===== src/rtl/traffic_demand_scheduler.sv =====
// Demand-actuated highway/farm-road phase scheduler: highway green by default,
// farm road served on a latched vehicle call or pedestrian request.
module traffic_demand_scheduler #(
  parameter int GREEN_MIN_HW   = 50,
  parameter int FARM_MAX_GREEN = 40,
  parameter int FARM_GAP       = 8,
  parameter int YELLOW_CYCLES  = 10,
  parameter int ALLRED_CYCLES  = 2,
  parameter int WALK_CYCLES    = 20,
  parameter int CNT_WIDTH      = 16
) (
  input  logic       clk_i,
  input  logic       rst_n_i,
  input  logic       farm_car_i,
  input  logic       ped_req_i,
  output logic       hw_green_o,
  output logic       hw_yellow_o,
  output logic       hw_red_o,
  output logic       farm_green_o,
  output logic       farm_yellow_o,
  output logic       farm_red_o,
  output logic       ped_walk_o,
  output logic [2:0] phase_o
);

  typedef enum logic [2:0] {
    S_HW_GREEN    = 3'd0,
    S_HW_YELLOW   = 3'd1,
    S_ALLRED_A    = 3'd2,
    S_FARM_GREEN  = 3'd3,
    S_FARM_YELLOW = 3'd4,
    S_ALLRED_B    = 3'd5
  } state_e;

  localparam logic [CNT_WIDTH-1:0] HW_MIN_LAST = CNT_WIDTH'(GREEN_MIN_HW - 1);
  localparam logic [CNT_WIDTH-1:0] FMAX_LAST   = CNT_WIDTH'(FARM_MAX_GREEN - 1);
  localparam logic [CNT_WIDTH-1:0] GAP_LOAD    = CNT_WIDTH'(FARM_GAP - 1);
  localparam logic [CNT_WIDTH-1:0] YEL_LAST    = CNT_WIDTH'(YELLOW_CYCLES - 1);
  localparam logic [CNT_WIDTH-1:0] AR_LAST     = CNT_WIDTH'(ALLRED_CYCLES - 1);
  localparam logic [CNT_WIDTH-1:0] WALK_LAST   = CNT_WIDTH'(WALK_CYCLES - 1);
  localparam logic [CNT_WIDTH-1:0] WALK_LEN    = CNT_WIDTH'(WALK_CYCLES);

  state_e               state_q, state_d;
  logic [CNT_WIDTH-1:0] timer_q, timer_d;
  logic [CNT_WIDTH-1:0] gap_q, gap_d;
  logic                 farm_call_q, farm_call_d;
  logic                 ped_pending_q, ped_pending_d;
  logic                 walk_flag_q, walk_flag_d;

  logic max_green, gap_out, enter_farm, leave_farm, state_chg;

  assign max_green = (timer_q == FMAX_LAST);
  // The walk window holds off gap-out but never max green.
  assign gap_out   = (gap_q == '0) && !farm_car_i &&
                     (!walk_flag_q || (timer_q >= WALK_LAST));

  always_ff @(posedge clk_i) begin
    if (!rst_n_i) begin
      state_q       <= S_HW_GREEN;
      timer_q       <= '0;
      gap_q         <= '0;
      farm_call_q   <= 1'b0;
      ped_pending_q <= 1'b0;
      walk_flag_q   <= 1'b0;
    end else begin
      state_q       <= state_d;
      timer_q       <= timer_d;
      gap_q         <= gap_d;
      farm_call_q   <= farm_call_d;
      ped_pending_q <= ped_pending_d;
      walk_flag_q   <= walk_flag_d;
    end
  end

  always_comb begin
    state_d = state_q;
    case (state_q)
      S_HW_GREEN:
        if ((timer_q >= HW_MIN_LAST) && (farm_call_q || ped_pending_q)) state_d = S_HW_YELLOW;
      S_HW_YELLOW:   if (timer_q == YEL_LAST)     state_d = S_ALLRED_A;
      S_ALLRED_A:    if (timer_q == AR_LAST)      state_d = S_FARM_GREEN;
      S_FARM_GREEN:  if (max_green || gap_out)    state_d = S_FARM_YELLOW;
      S_FARM_YELLOW: if (timer_q == YEL_LAST)     state_d = S_ALLRED_B;
      S_ALLRED_B:    if (timer_q == AR_LAST)      state_d = S_HW_GREEN;
      default:                                    state_d = S_HW_GREEN;
    endcase
  end

  assign state_chg  = (state_d != state_q);
  assign enter_farm = (state_q != S_FARM_GREEN) && (state_d == S_FARM_GREEN);
  assign leave_farm = (state_q == S_FARM_GREEN) && (state_d != S_FARM_GREEN);

  always_comb begin
    timer_d       = timer_q;
    gap_d         = gap_q;
    farm_call_d   = farm_call_q;
    ped_pending_d = ped_pending_q;
    walk_flag_d   = walk_flag_q;

    if (state_chg) begin
      timer_d = '0;
    end else if (state_q == S_HW_GREEN) begin
      if (timer_q < HW_MIN_LAST) timer_d = timer_q + 1'b1;
    end else if (timer_q != '1) begin
      timer_d = timer_q + 1'b1;
    end

    // Requests seen on the entering edge are served by that entry.
    if (enter_farm) begin
      farm_call_d   = 1'b0;
      ped_pending_d = 1'b0;
      walk_flag_d   = ped_pending_q | ped_req_i;
      gap_d         = GAP_LOAD;
    end else begin
      if (farm_car_i && (state_q != S_FARM_GREEN)) farm_call_d = 1'b1;
      if (ped_req_i) ped_pending_d = 1'b1;
      if (leave_farm) walk_flag_d = 1'b0;
      if (state_q == S_FARM_GREEN) begin
        if (farm_car_i)        gap_d = GAP_LOAD;
        else if (gap_q != '0)  gap_d = gap_q - 1'b1;
      end
    end
  end

  always_comb begin
    hw_green_o    = 1'b0;
    hw_yellow_o   = 1'b0;
    hw_red_o      = 1'b1;
    farm_green_o  = 1'b0;
    farm_yellow_o = 1'b0;
    farm_red_o    = 1'b1;
    case (state_q)
      S_HW_GREEN:    begin hw_green_o    = 1'b1; hw_red_o   = 1'b0; end
      S_HW_YELLOW:   begin hw_yellow_o   = 1'b1; hw_red_o   = 1'b0; end
      S_FARM_GREEN:  begin farm_green_o  = 1'b1; farm_red_o = 1'b0; end
      S_FARM_YELLOW: begin farm_yellow_o = 1'b1; farm_red_o = 1'b0; end
      default: ;
    endcase
  end

  assign ped_walk_o = walk_flag_q && (state_q == S_FARM_GREEN) && (timer_q < WALK_LEN);
  assign phase_o    = state_q;

endmodule

===== config.mk =====
export PLATFORM = asap7
export DESIGN_NAME = traffic_demand_scheduler
export DESIGN_NICKNAME = d
export VERILOG_FILES = /design/src/rtl/traffic_demand_scheduler.sv
export SDC_FILE = /design/constraint.sdc
export NUM_CORES = 1
export LEC_CHECK = 0
export ABC_AREA = 0
export BUFFER_PORTS_ARGS = -buffer_cell BUFx2_ASAP7_75t_R
export CAP_MARGIN = 40
export CELL_PAD_IN_SITES_DETAIL_PLACEMENT = 1
export CELL_PAD_IN_SITES_GLOBAL_PLACEMENT = 1
export CORE_MARGIN = 1
export CORE_UTILIZATION = 25
export CORNER = BC
export CTS_BUF_LIST = BUFx16f_ASAP7_75t_R
export CTS_CLUSTER_SIZE = 16
export DETAILED_ROUTE_END_ITERATION = 8
export PLACE_DENSITY_LB_ADDON = 0.1
export SLEW_MARGIN = 20
export SYNTH_ARGS = -nofsm -noshare
export SYNTH_HDL_FRONTEND = slang
export SYNTH_SLANG_ARGS = --single-unit
export TNS_END_PERCENT = 30

===== constraint.sdc =====
# times in ps, capacitances in fF
create_clock -name clk_i -period 500 [get_ports clk_i]
set_input_delay 0 -clock clk_i [delete_from_list [all_inputs] [get_ports clk_i]]
set_output_delay 0 -clock clk_i [all_outputs]
set_load 3 [all_outputs]

; Word-level counts from Yosys, hierarchy flattened
; Index checks and enable logic that the tools add are counted.
[totals]
reg_bits = 38
elab_cells = 79
[op_classes]
n_addsub = 2
magnitude_cmp = 4
n_eq_ne = 14
n_mux = 22
bitwise_logic = 2
reduce_logical = 28
[op_table]
columns = operator, n
row1 = two-way mux 16 bit, 5
row2 = two-way mux 3 bit, 8
row3 = case mux 3 bit (6 select lines), 1
row4 = "adder 16 x 1 -> 16 bit, second input constant", 1
row5 = "== test 16 x 1 -> 1 bit, second input constant", 1
row6 = "== test 16 x 4 -> 1 bit, second input constant", 1
row7 = "== test 16 x 6 -> 1 bit, second input constant", 1
row8 = "greater-or-equal comparator 16 x 5 -> 1 bit, second input constant", 1
row9 = "greater-or-equal comparator 16 x 6 -> 1 bit, second input constant", 1
row10 = logical NOT 16 bit, 1
row11 = "< comparator 16 x 5 -> 1 bit, second input constant", 1
row12 = "< comparator 16 x 6 -> 1 bit, second input constant", 1
row13 = "inequality test 16 bit, second input constant", 1
row14 = nonzero test 16 bit, 1
row15 = "subtractor 16 x 1 -> 16 bit, second input constant", 1
row16 = "== test 3 x 2 -> 1 bit, second input constant", 3
row17 = logical AND 1 bit, 8
row18 = two-way mux 1 bit, 8
row19 = nonzero test 2 bit, 4
row20 = OR reduction 2 bit, 4
row21 = "== test 3 bit, second input constant", 2
row22 = "inequality test 3 x 2 -> 1 bit, second input constant", 2
row23 = AND reduction 2 bit, 3
row24 = "== test 3 x 1 -> 1 bit, second input constant", 1
row25 = other kinds (8), 11

; Longest topological paths before layout
; Gate-level depths: netlist of run 1.
[logic_depth]
ltp_word = 10
depth_mapped = 9
ltp_nobuf = 6

; Least setup slack after synthesis of run 1
; No wires, ideal clock.
[synth_path]
path_kind = register to register
start = reg timer_q[2]
end = reg timer_q[7]
setup_time_ps = 15.2
t_arrival_ps = 241.0
required_ps = 484.8
setup_slack_ps = 243.8
path_stages_with_launch = 10
n_path_buf = 3
period_less_slack_ps = 256.2
cell_sequence = DFFHQNx1 > BUFx6f > OR3x2 > OR5x1 > BUFx3 > OR5x2 > BUFx6f > AND3x2 > XNOR2x1 > AND3x2
[synth_via]
elab_chain_cells = 8
elab_cells_between_ends = 27
[synth_lines]
columns = element, line_no
row1 = "start, declared", 44  ; logic [CNT_WIDTH-1:0] timer_q, timer_d;
row2 = "start signal, assigned", 67  ; timer_q <= timer_d;
row3 = greater-or-equal comparator 16 x 5 -> 1 bit, 55  ; (!walk_flag_q || (timer_q >= WALK_LAST));
row4 = logical OR 1 bit, 55
row5 = logical AND 1 bit, 54  ; assign gap_out = (gap_q == '0) && !farm_car_i &&
row6 = logical OR 1 bit, 82  ; S_FARM_GREEN: if (max_green || gap_out) state_d = S_FARM_YELLOW;
row7 = two-way mux 3 bit, 82
row8 = case mux 3 bit (6 select lines), 77  ; case (state_q)
row9 = inequality test 3 bit, 89  ; assign state_chg = (state_d != state_q);
row10 = OR reduction 2 bit (no line), -
; Several ways; a longest one is shown, not always the timed one. The select of a mux whose other input is x is not followed.
; A chain may end at the register's enable or synchronous reset.

; Final worst setup path of run 1
[layout_path]
start = reg timer_q[2]
end = reg timer_q[0]
; The elaborated chain is that of the path after synthesis.

==> flow_summary.yaml, run 1 <==
run_status:
  status: "completed"
layout:
  drive_gt1_frac: 0.353
  fin_nets: 273
  multi_input_area_um2: 19.6
  nFillCells: 689
  diodes: 0
  seqCellArea_um2: 11.1
  syn2layout_area_growth_pct: 11.9
  design_area_um2: 37.0
logic_synthesis:
  syn-num-nets: 266
  syn_area_um2: 33.1
  yosysWarningCount: 1
  synth-seq-area-share: 0.335
  syn_area_per_cell_um2: 0.126
  syn-instance-count: 262
  ys_ff_latch: 38
  synth_cell_type_count: 31
  async_flop_share: 0
  yosys_most_used_dff: "DFFHQNx1"
power_and_ir_drop:
  power.switching_uw: 56.2
  intPower_uw: 215
  ir_worst_vdd_uv: 2010
  netSwitchingFraction: 0.207
  seqPwrFrac: 0.440
  power_density_nw_per_um2: 7320
  p_total_uw: 271
  cellLeakagePower_uw: 0.0249
  pwr-share-comb: 0.045
  p_clk_frac: 0.515
worst_setup_path:
  slowest_delay_ps: 60
  endpoint: "timer_q[0]$_SDFFE_PP0P_"
  path_cells: "OR3x2 -> OR5x1 -> OR5x2 -> NAND2x2 -> XNOR2x2 -> AND3x2"
  path_depth: 6
  cp-startpoint: "timer_q[2]$_SDFFE_PP0P_"
  worstPathMaxFanout: 12
  crit_type: "flip-flop to flip-flop"
  r2r_start: "timer_q[2]$_SDFFE_PP0P_"
  ff2ff_setup_slack_ps: 217
  worstSetupStartpointType: "flip-flop"
  slowest_stage: "OR5x2"
  arrival_ps: 307
  reg2reg_depth: 6
  critPathRequiredTime_ps: 524
  endpoint_kind: "flip-flop"
  crit_family: "simple AND/OR/NAND/NOR gates"
  r2r-end: "timer_q[0]$_SDFFE_PP0P_"
  path_buf_inv: 0
sta:
  period_needed_ps: 283
  worst_slack_ps: 217
  timing.fmax_mhz: 3530
  slew_headroom: 0.722
  period_share: 0.567
  hold_viol: 0
  worstMarginPinSlew_ps: 88.9
  finalSetupViolations: 0
  setup_tns_ps: 0
  drv_slew: 0
  skew_ps: 2.84
  whs_ps: 1.19
  rsz0062_at_grt: "false"
route:
  drt_wl_total_um: 698
  firstDrtPassIters: 2
  postRouteAntennaNets: 0
  wl_per_cell_um: 1.98
  drt_iter0_drc: 62
  drc: 0
  num_vias: 2309
  via_per_inst: 6.54
global_route:
  grt_pass1_wl_um: 1120
  grt_pass1_vias: 2204
  overflow: 0
  track_usage: 0.0499
  grt_max_degree: 17
cts:
  clk_path_buf_depth: 2
  cts_made_buffers: 5
  cts.htree.levels: 2
  post_cts_resized: 0
  cts_sinks: 38
  cts_hold_buffers: 3
  clock_latency_ps: 33
  root_buffer: "BUFx16f"
  cts_setup_buffers: 0
  cts.clk_slew.worst_paths_ps: 8
  cts_tree: "built"
placed_design:
  dpl_worst_slack_ps: 212
  place_area_um2: 35.1
  io_buffers: 13
  hpwlAfterDp_um: 502
  gp_congestion: 0.500
floorplan:
  num_rows: 42
  die-area_um2: 182
  fp.coreArea_um2: 130
  initial_core_util: 0.255
  io_pins: 14
  die_y_um: 13.5
  die_w_um: 13.5
flow_run:
  drv_cap: 0
worst_hold_path:
  hp-class: "input pin to flip-flop"
==> Yosys cell counts, drive strengths merged, types with 8 or more instances <==
cell type / n / area share
OA21: 19 / 0.059
XNOR2: 17 / 0.087
AND4: 20 / 0.064
AND2: 14 / 0.037
BUF: 16 / 0.041
OR3: 11 / 0.030
DFFHQN: 38 / 0.33
AND5: 8 / 0.028
AOI21: 9 / 0.032
INV: 25 / 0.033
NOR2: 15 / 0.040
AND3: 34 / 0.098
==> worst min path at each step <==
stage	start	to	slack, ps	depth (start not counted)
after global placement	ped_req_i	ped_pending_q$_SDFFE_PP0P_	17	3
after detailed placement	ped_req_i	ped_pending_q$_SDFFE_PP0P_	16	3
after global routing	rst_n_i	gap_q[0]$_SDFFE_PN0P_	1	3
after CTS	rst_n_i	gap_q[0]$_SDFFE_PN0P_	0.2	3
after floorplan	rst_n_i	gap_q[0]$_SDFFE_PN0P_	-0.5	1
final	rst_n_i	gap_q[0]$_SDFFE_PN0P_	1	3
==> tightest hold or removal path: stages <==
cell	delay, ps
BUFx2	10
BUFx2	19
AND3x1	14
==> cell families after synthesis <==
family / count (synthesis) / synth area share
and+or+nand+nor: 125 / 0.372
AOI/OAI and AO/OA: 41 / 0.131
buffers and inverters: 41 / 0.0740
DFF: 38 / 0.335
xor gates and xnor gates: 17 / 0.0873
==> placed cells by master (no fill, tap or decap) <==
cell type / n
AND3x2: 18
AND4x2: 5
OR3x1: 10
XNOR2x2: 6
OA22x2: 1
BUFx2: 16
OAI21x1: 3
NAND2x2: 1
XNOR2x1: 11
AND2x2: 14
OR4x1: 5
BUFx16f: 5
OA211x2: 2
AO21x2: 1
DFFHQNx1: 38
AO21x1: 6
OR5x1: 4
OR5x2: 1
AND5x1: 8
OR3x2: 1
NAND2x1: 4
INVx1: 27
OR2x2: 5
AND3x1: 16
AOI21x1: 9
AND4x1: 15
OA21x2: 19
NOR3x1: 2
NOR2x1: 15
NAND3x1: 1
==> registers in the layout, summed over array words and instances (netlist names) <==
register       count
phase_o            3
timer_q           16
ped_pending_q      1
gap_q             16
walk_flag_q        1
farm_call_q        1
==> routing by layer <==
metal	routed length (um)	track usage	vias up
M6	0	0	0
M2	324	0.114	1317
M1	-	-	919
M3	332	0.0978	63
M4	28	0.0166	10
M5	13	0.0155	0
M7	0	0	-
==> power by group through the flow <==
stage,Sequential [uW],Combinational [uW],Clock [uW]
6_report,119,12.3,139
5_1_grt,119,13.0,147
4_1_cts,119,12.5,142
3_5_place_dp,122,11.9,0
3_3_place_gp,122,12.0,0
2_1_floorplan,121,11.3,0
==> metrics by stage <==
step | cells | utilization
after floorplan | 262 | -
after global placement | 343 | 0.271
after detailed placement | 343 | 0.271
after CTS | 353 | 0.285
after global routing | 353 | 0.285
final | 353 | 0.285
==> cell type report <==
type                    count  area share
clock buffers               5      0.0433
clock inverters             2     0.00236
inverters                  25      0.0295
multi-input cells         183       0.528
flip-flops and latches     38       0.299
well taps                  84      0.0661
repair buffers             16      0.0315
(Power assumes the default switching activity.)
==> run 2, diff against run 1 <==
==> constraint.sdc (replaced) <==
# times in ps, capacitances in fF
create_clock -name clk_i -period 240 [get_ports clk_i]
set_input_delay 0 -clock clk_i [delete_from_list [all_inputs] [get_ports clk_i]]
set_output_delay 0 -clock clk_i [all_outputs]
set_load 3 [all_outputs]
==> run 2 against run 1 <==
Global-route usage is 0.33 points higher. Design area rose by 11%. Largest cell class unchanged. Register-to-register slack got worse by 210 ps.
==> flow_summary.yaml, run 2 (synthesis results as in run 1) <==
run_status:
  status: "completed"
layout:
  fin_nets: 312
  diodes: 0
  final_common_cell: "DFFHQNx1"
  design_area_um2: 41.1
  drive_gt1_frac: 0.456
  syn2layout_area_growth_pct: 24.2
  instances_no_fill: 393
  layout_common_cells: "DFFHQNx1, BUFx3, INVx1"
route:
  firstDrtPassIters: 2
  wl_per_cell_um: 1.91
  num_vias: 2450
  drt_wl_total_um: 749
  postRouteAntennaNets: 0
  drt_iter0_drc: 24
  drc: 0
  via_per_inst: 6.23
worst_setup_path:
  arrival_ps: 257
  worstPathMaxFanout: 12
  path_cells: "OR3x2 -> OR5x1 -> OR5x2 -> NAND2x2 -> XNOR2x2 -> AND3x2"
  slowest_delay_ps: 57
  critPathRequiredTime_ps: 264
  crit_type: "flip-flop to flip-flop"
  endpoint_kind: "flip-flop"
  worstSetupStartpointType: "flip-flop"
  slowest_stage: "OR5x2"
sta:
  finalSetupViolations: 0
  skew_ps: 2.61
  hold_viol: 0
  period_needed_ps: 232
  timing.fmax_mhz: 4310
  whs_ps: 5.68
  worstMarginPinSlew_ps: 51.3
  slew_headroom: 0.840
  period_share: 0.968
  worst_slack_ps: 7.73
  setup_tns_ps: 0
  drv_slew: 0
  rsz0062_at_grt: "false"
global_route:
  grt_max_degree: 17
  grt_pass1_vias: 2343
  track_usage: 0.0532
  overflow: 0
  grt_pass1_wl_um: 1190
flow_run:
  drv_cap: 0
placed_design:
  place_area_um2: 38.7
  dp.cells: 380
  io_buffers: 13
  dpl_worst_slack_ps: 2.76
  gp_congestion: 0.519
  hpwlAfterDp_um: 561
floorplan:
  io_pins: 14
  initial_core_util: 0.255
  die-area_um2: 182
  fp.coreArea_um2: 130
  num_rows: 42
  die_y_um: 13.5
  die_w_um: 13.5
cts:
  cts_made_buffers: 5
  cts.clk_slew.worst_paths_ps: 9
  clk_path_buf_depth: 2
  clock_latency_ps: 33
  cts.htree.levels: 2
  cts_tree: "built"
  cts_sinks: 38
  post_cts_resized: 0
  root_buffer: "BUFx16f"
power_and_ir_drop:
  cellLeakagePower_uw: 0.0313
  power_density_nw_per_um2: 15100
  ir_worst_vdd_uv: 4350
worst_hold_path:
  hp-class: "input pin to flip-flop"
[run 2: cell count changes in the layout (fill, tap and decap cells not counted), sizes merged]
cell | before | now
BUF | 21 | 61
[run 2: worst paths after layout]
kind	from	endpoint	slack [ps]	depth (start not counted)
worst max-delay path	timer_q[8]$_SDFFE_PP0P_	timer_q[0]$_SDFFE_PP0P_	8	6
worst min register to register	ped_pending_q$_SDFFE_PP0P_	ped_pending_q$_SDFFE_PP0P_	41	1
worst min-delay path	farm_car_i	gap_q[0]$_SDFFE_PN0P_	6	3
worst max register to register	timer_q[8]$_SDFFE_PP0P_	timer_q[0]$_SDFFE_PP0P_	8	6
[run 2: worst max-delay path: cells and delay by family, from the launching register on]
kind	cells	cell delay, ps
xor gates and xnor gates	1	24
DFF	1	39
and+or+nand+nor	5	159
[run 2: routing by layer]
layer	vias up	global-route usage	routed length (um)
M7	-	0	0
M6	0	0	0
M5	0	0.0166	16
M4	13	0.0174	32
M3	59	0.101	351
M2	1379	0.125	349
M1	999	-	-
[run 2: through the flow]
stage               total power [uW]   util
floorplan                        276      -
finish                           619  0.317
global route                     634  0.317
detailed placement               283  0.298
CTS                              627  0.317
global placement                 283  0.298
[run 2: power breakdown]
part	switching [uW]	internal (uW)
Clock	110	229
Sequential	1.88	244
Combinational	17.1	16.3
Total	129	490
[run 2: what timing repair did]
| item | in CTS | in global routing |
|---|---|---|
| endpoints found under the hold margin | 8 | 0 |
| hold buffers | 5 | 0 |
| setup endpoints to repair | 0 | 0 |
| setup buffers | 0 | 0 |
[run 2: area by class of cell]
class	instances	area, um^2
fill	709	88.7
inverter	25	1.09
clock buffer	6	1.92
timing repair buffer	55	4.72
multi-input combinational	183	19.7
clock inverter	2	0.117
tap	84	2.45
sequential	38	11.1
==> run 3, diff against run 2 <==
--- a/config.mk
+++ b/config.mk
@@ -10,6 +10,7 @@
 export CAP_MARGIN = 40
 export CELL_PAD_IN_SITES_DETAIL_PLACEMENT = 1
 export CELL_PAD_IN_SITES_GLOBAL_PLACEMENT = 1
+export CORE_ASPECT_RATIO = 1.1
 export CORE_MARGIN = 1
 export CORE_UTILIZATION = 25
 export CORNER = BC
@@ -17,6 +18,7 @@
 export CTS_CLUSTER_SIZE = 16
 export DETAILED_ROUTE_END_ITERATION = 8
 export PLACE_DENSITY_LB_ADDON = 0.1
+export SKIP_CTS_REPAIR_TIMING = 1
 export SLEW_MARGIN = 20
 export SYNTH_ARGS = -nofsm -noshare
 export SYNTH_HDL_FRONTEND = slang
==> run 3 against run 2 <==
Non-clock buffer count up 1. Cell count up 1.3%. Global-route usage about the same. Clock power about the same. Count of clock-buffer cells in the layout unchanged. Critical path type unchanged. Largest cell class unchanged. Highest routed layer unchanged.
==> flow_summary.yaml, run 3 (synthesis results as in run 1) <==
layout:
  diodes: 0
  seqCellArea_um2: 11.1
  layout_common_cells: "BUFx3, DFFHQNx1, INVx1"
  fin_nets: 313
  nFillCells: 722
  multi_input_area_um2: 19.7
  drive_gt1_frac: 0.461
  syn2layout_area_growth_pct: 24.8
  final_common_cell: "BUFx3"
  instances_no_fill: 398
worst_setup_path:
  reg2reg_depth: 7
  arrival_ps: 257
  path_buf_inv: 1
  ff2ff_setup_slack_ps: 7
  r2r_start: "timer_q[9]$_SDFFE_PP0P_"
  path_cells: "BUFx3 -> AND4x1 -> AND3x2 -> AND4x1 -> OA22x2 -> OA211x2 -> AND4x2"
  worstSetupStartpointType: "flip-flop"
  worstPathMaxFanout: 16
  crit_family: "simple AND/OR/NAND/NOR gates"
  slowest_stage: "DFFHQNx1"
  endpoint_kind: "flip-flop"
  path_common_cell: "AND4x1"
  slowest_delay_ps: 38
  crit_type: "flip-flop to flip-flop"
  critPathRequiredTime_ps: 264
  r2r-end: "timer_q[10]$_SDFFE_PP0P_"
floorplan:
  fp.coreArea_um2: 130
  die_y_um: 14.1
  io_pins: 14
  die_w_um: 13.0
  num_rows: 44
  initial_core_util: 0.255
  die-area_um2: 182
sta:
  hold_viol: 0
  drv_slew: 0
  timing.fmax_mhz: 4290
  setup_tns_ps: 0
  whs_ps: 1.09
  rsz0062_at_grt: "false"
  skew_ps: 1.90
  period_share: 0.971
  period_needed_ps: 233
  slew_headroom: 0.823
  worst_slack_ps: 6.91
  finalSetupViolations: 0
  worstMarginPinSlew_ps: 56.6
run_status:
  status: "completed"
placed_design:
  dpl_worst_slack_ps: -2.72
  io_buffers: 13
  dp.cells: 385
  hpwlAfterDp_um: 563
  gp_congestion: 0.518
cts:
  cts_sinks: 38
  cts.htree.levels: 2
  cts_made_buffers: 5
  clock_latency_ps: 33
  clk_path_buf_depth: 2
  root_buffer: "BUFx16f"
  cts_tree: "built"
  cts.clk_slew.worst_paths_ps: 9
worst_hold_path:
  hp-class: "input pin to flip-flop"
  worstHoldStart: "rst_n_i"
  hold_path_depth: 3
  whs_endpoint: "gap_q[1]$_SDFFE_PN0P_"
flow_run:
  drv_cap: 0
global_route:
  grt_pass1_wl_um: 1200
  grt_pass1_vias: 2356
  track_usage: 0.0533
  grt_max_degree: 17
  overflow: 0
route:
  via_per_inst: 6.05
  postRouteAntennaNets: 0
  drt_iter0_drc: 29
  drt_wl_total_um: 740
  firstDrtPassIters: 2
  num_vias: 2408
  drc: 0
  wl_per_cell_um: 1.86
power_and_ir_drop:
  p_total_uw: 617
  power_density_nw_per_um2: 15000
  ir_worst_vdd_uv: 7310
  cellLeakagePower_uw: 0.0316
[run 3: changes by cell type in the layout (fill, tap and decap cells not counted), sizes merged]
cell / delta
BUF: +1
[run 3: layout make-up]
class,instances,share of cell area
Clock inverter,2,0.00282
Sequential cell,38,0.269
Multi-Input combinational cell,183,0.477
Timing Repair Buffer,56,0.116
Clock buffer,6,0.0466
Tap cell,88,0.0621
Inverter,25,0.0268
[run 3: how the worst max path moves through the flow]
stage | from | end | slack, ps | depth (start not counted)
6_report | timer_q[9]$_SDFFE_PP0P_ | timer_q[10]$_SDFFE_PP0P_ | 7 | 7
2_1_floorplan | timer_q[1]$_SDFFE_PP0P_ | timer_q[7]$_SDFFE_PP0P_ | -8 | 8
4_1_cts | timer_q[7]$_SDFFE_PP0P_ | timer_q[0]$_SDFFE_PP0P_ | 0.2 | 6
3_5_place_dp | timer_q[7]$_SDFFE_PP0P_ | timer_q[0]$_SDFFE_PP0P_ | -3 | 6
5_1_grt | timer_q[7]$_SDFFE_PP0P_ | timer_q[10]$_SDFFE_PP0P_ | 0.6 | 6
3_3_place_gp | timer_q[7]$_SDFFE_PP0P_ | timer_q[0]$_SDFFE_PP0P_ | -1 | 6
[run 3: per-stage QoR]
stage	instance area, um^2	util
global placement	38.8	0.300
finish	41.3	0.319
floorplan	33.3	-
detailed placement	38.8	0.300
global route	41.3	0.319
CTS	40.9	0.315
[run 3: routing by layer]
metal	GRT usage	vias to the layer above	share of wire	routed length [um]
M1	-	1003	-	-
M6	0	0	0	0
M3	0.110	45	0.51	381
M4	0.0174	7	0.047	35
M7	0	-	0	0
M2	0.117	1353	0.42	312
M5	0.0138	0	0.015	11
[run 3: worst min-delay path, stage by stage]
cell,delay (ps)
BUFx2,10
BUFx2,19
AND3x1,14
[run 3: power by group]
group / total, uW / internal [uW] / switching (uW)
sequential: 246 / 244 / 1.93
clock: 339 / 229 / 110
combinational: 32.4 / 15.7 / 16.6
total: 617 / 489 / 128
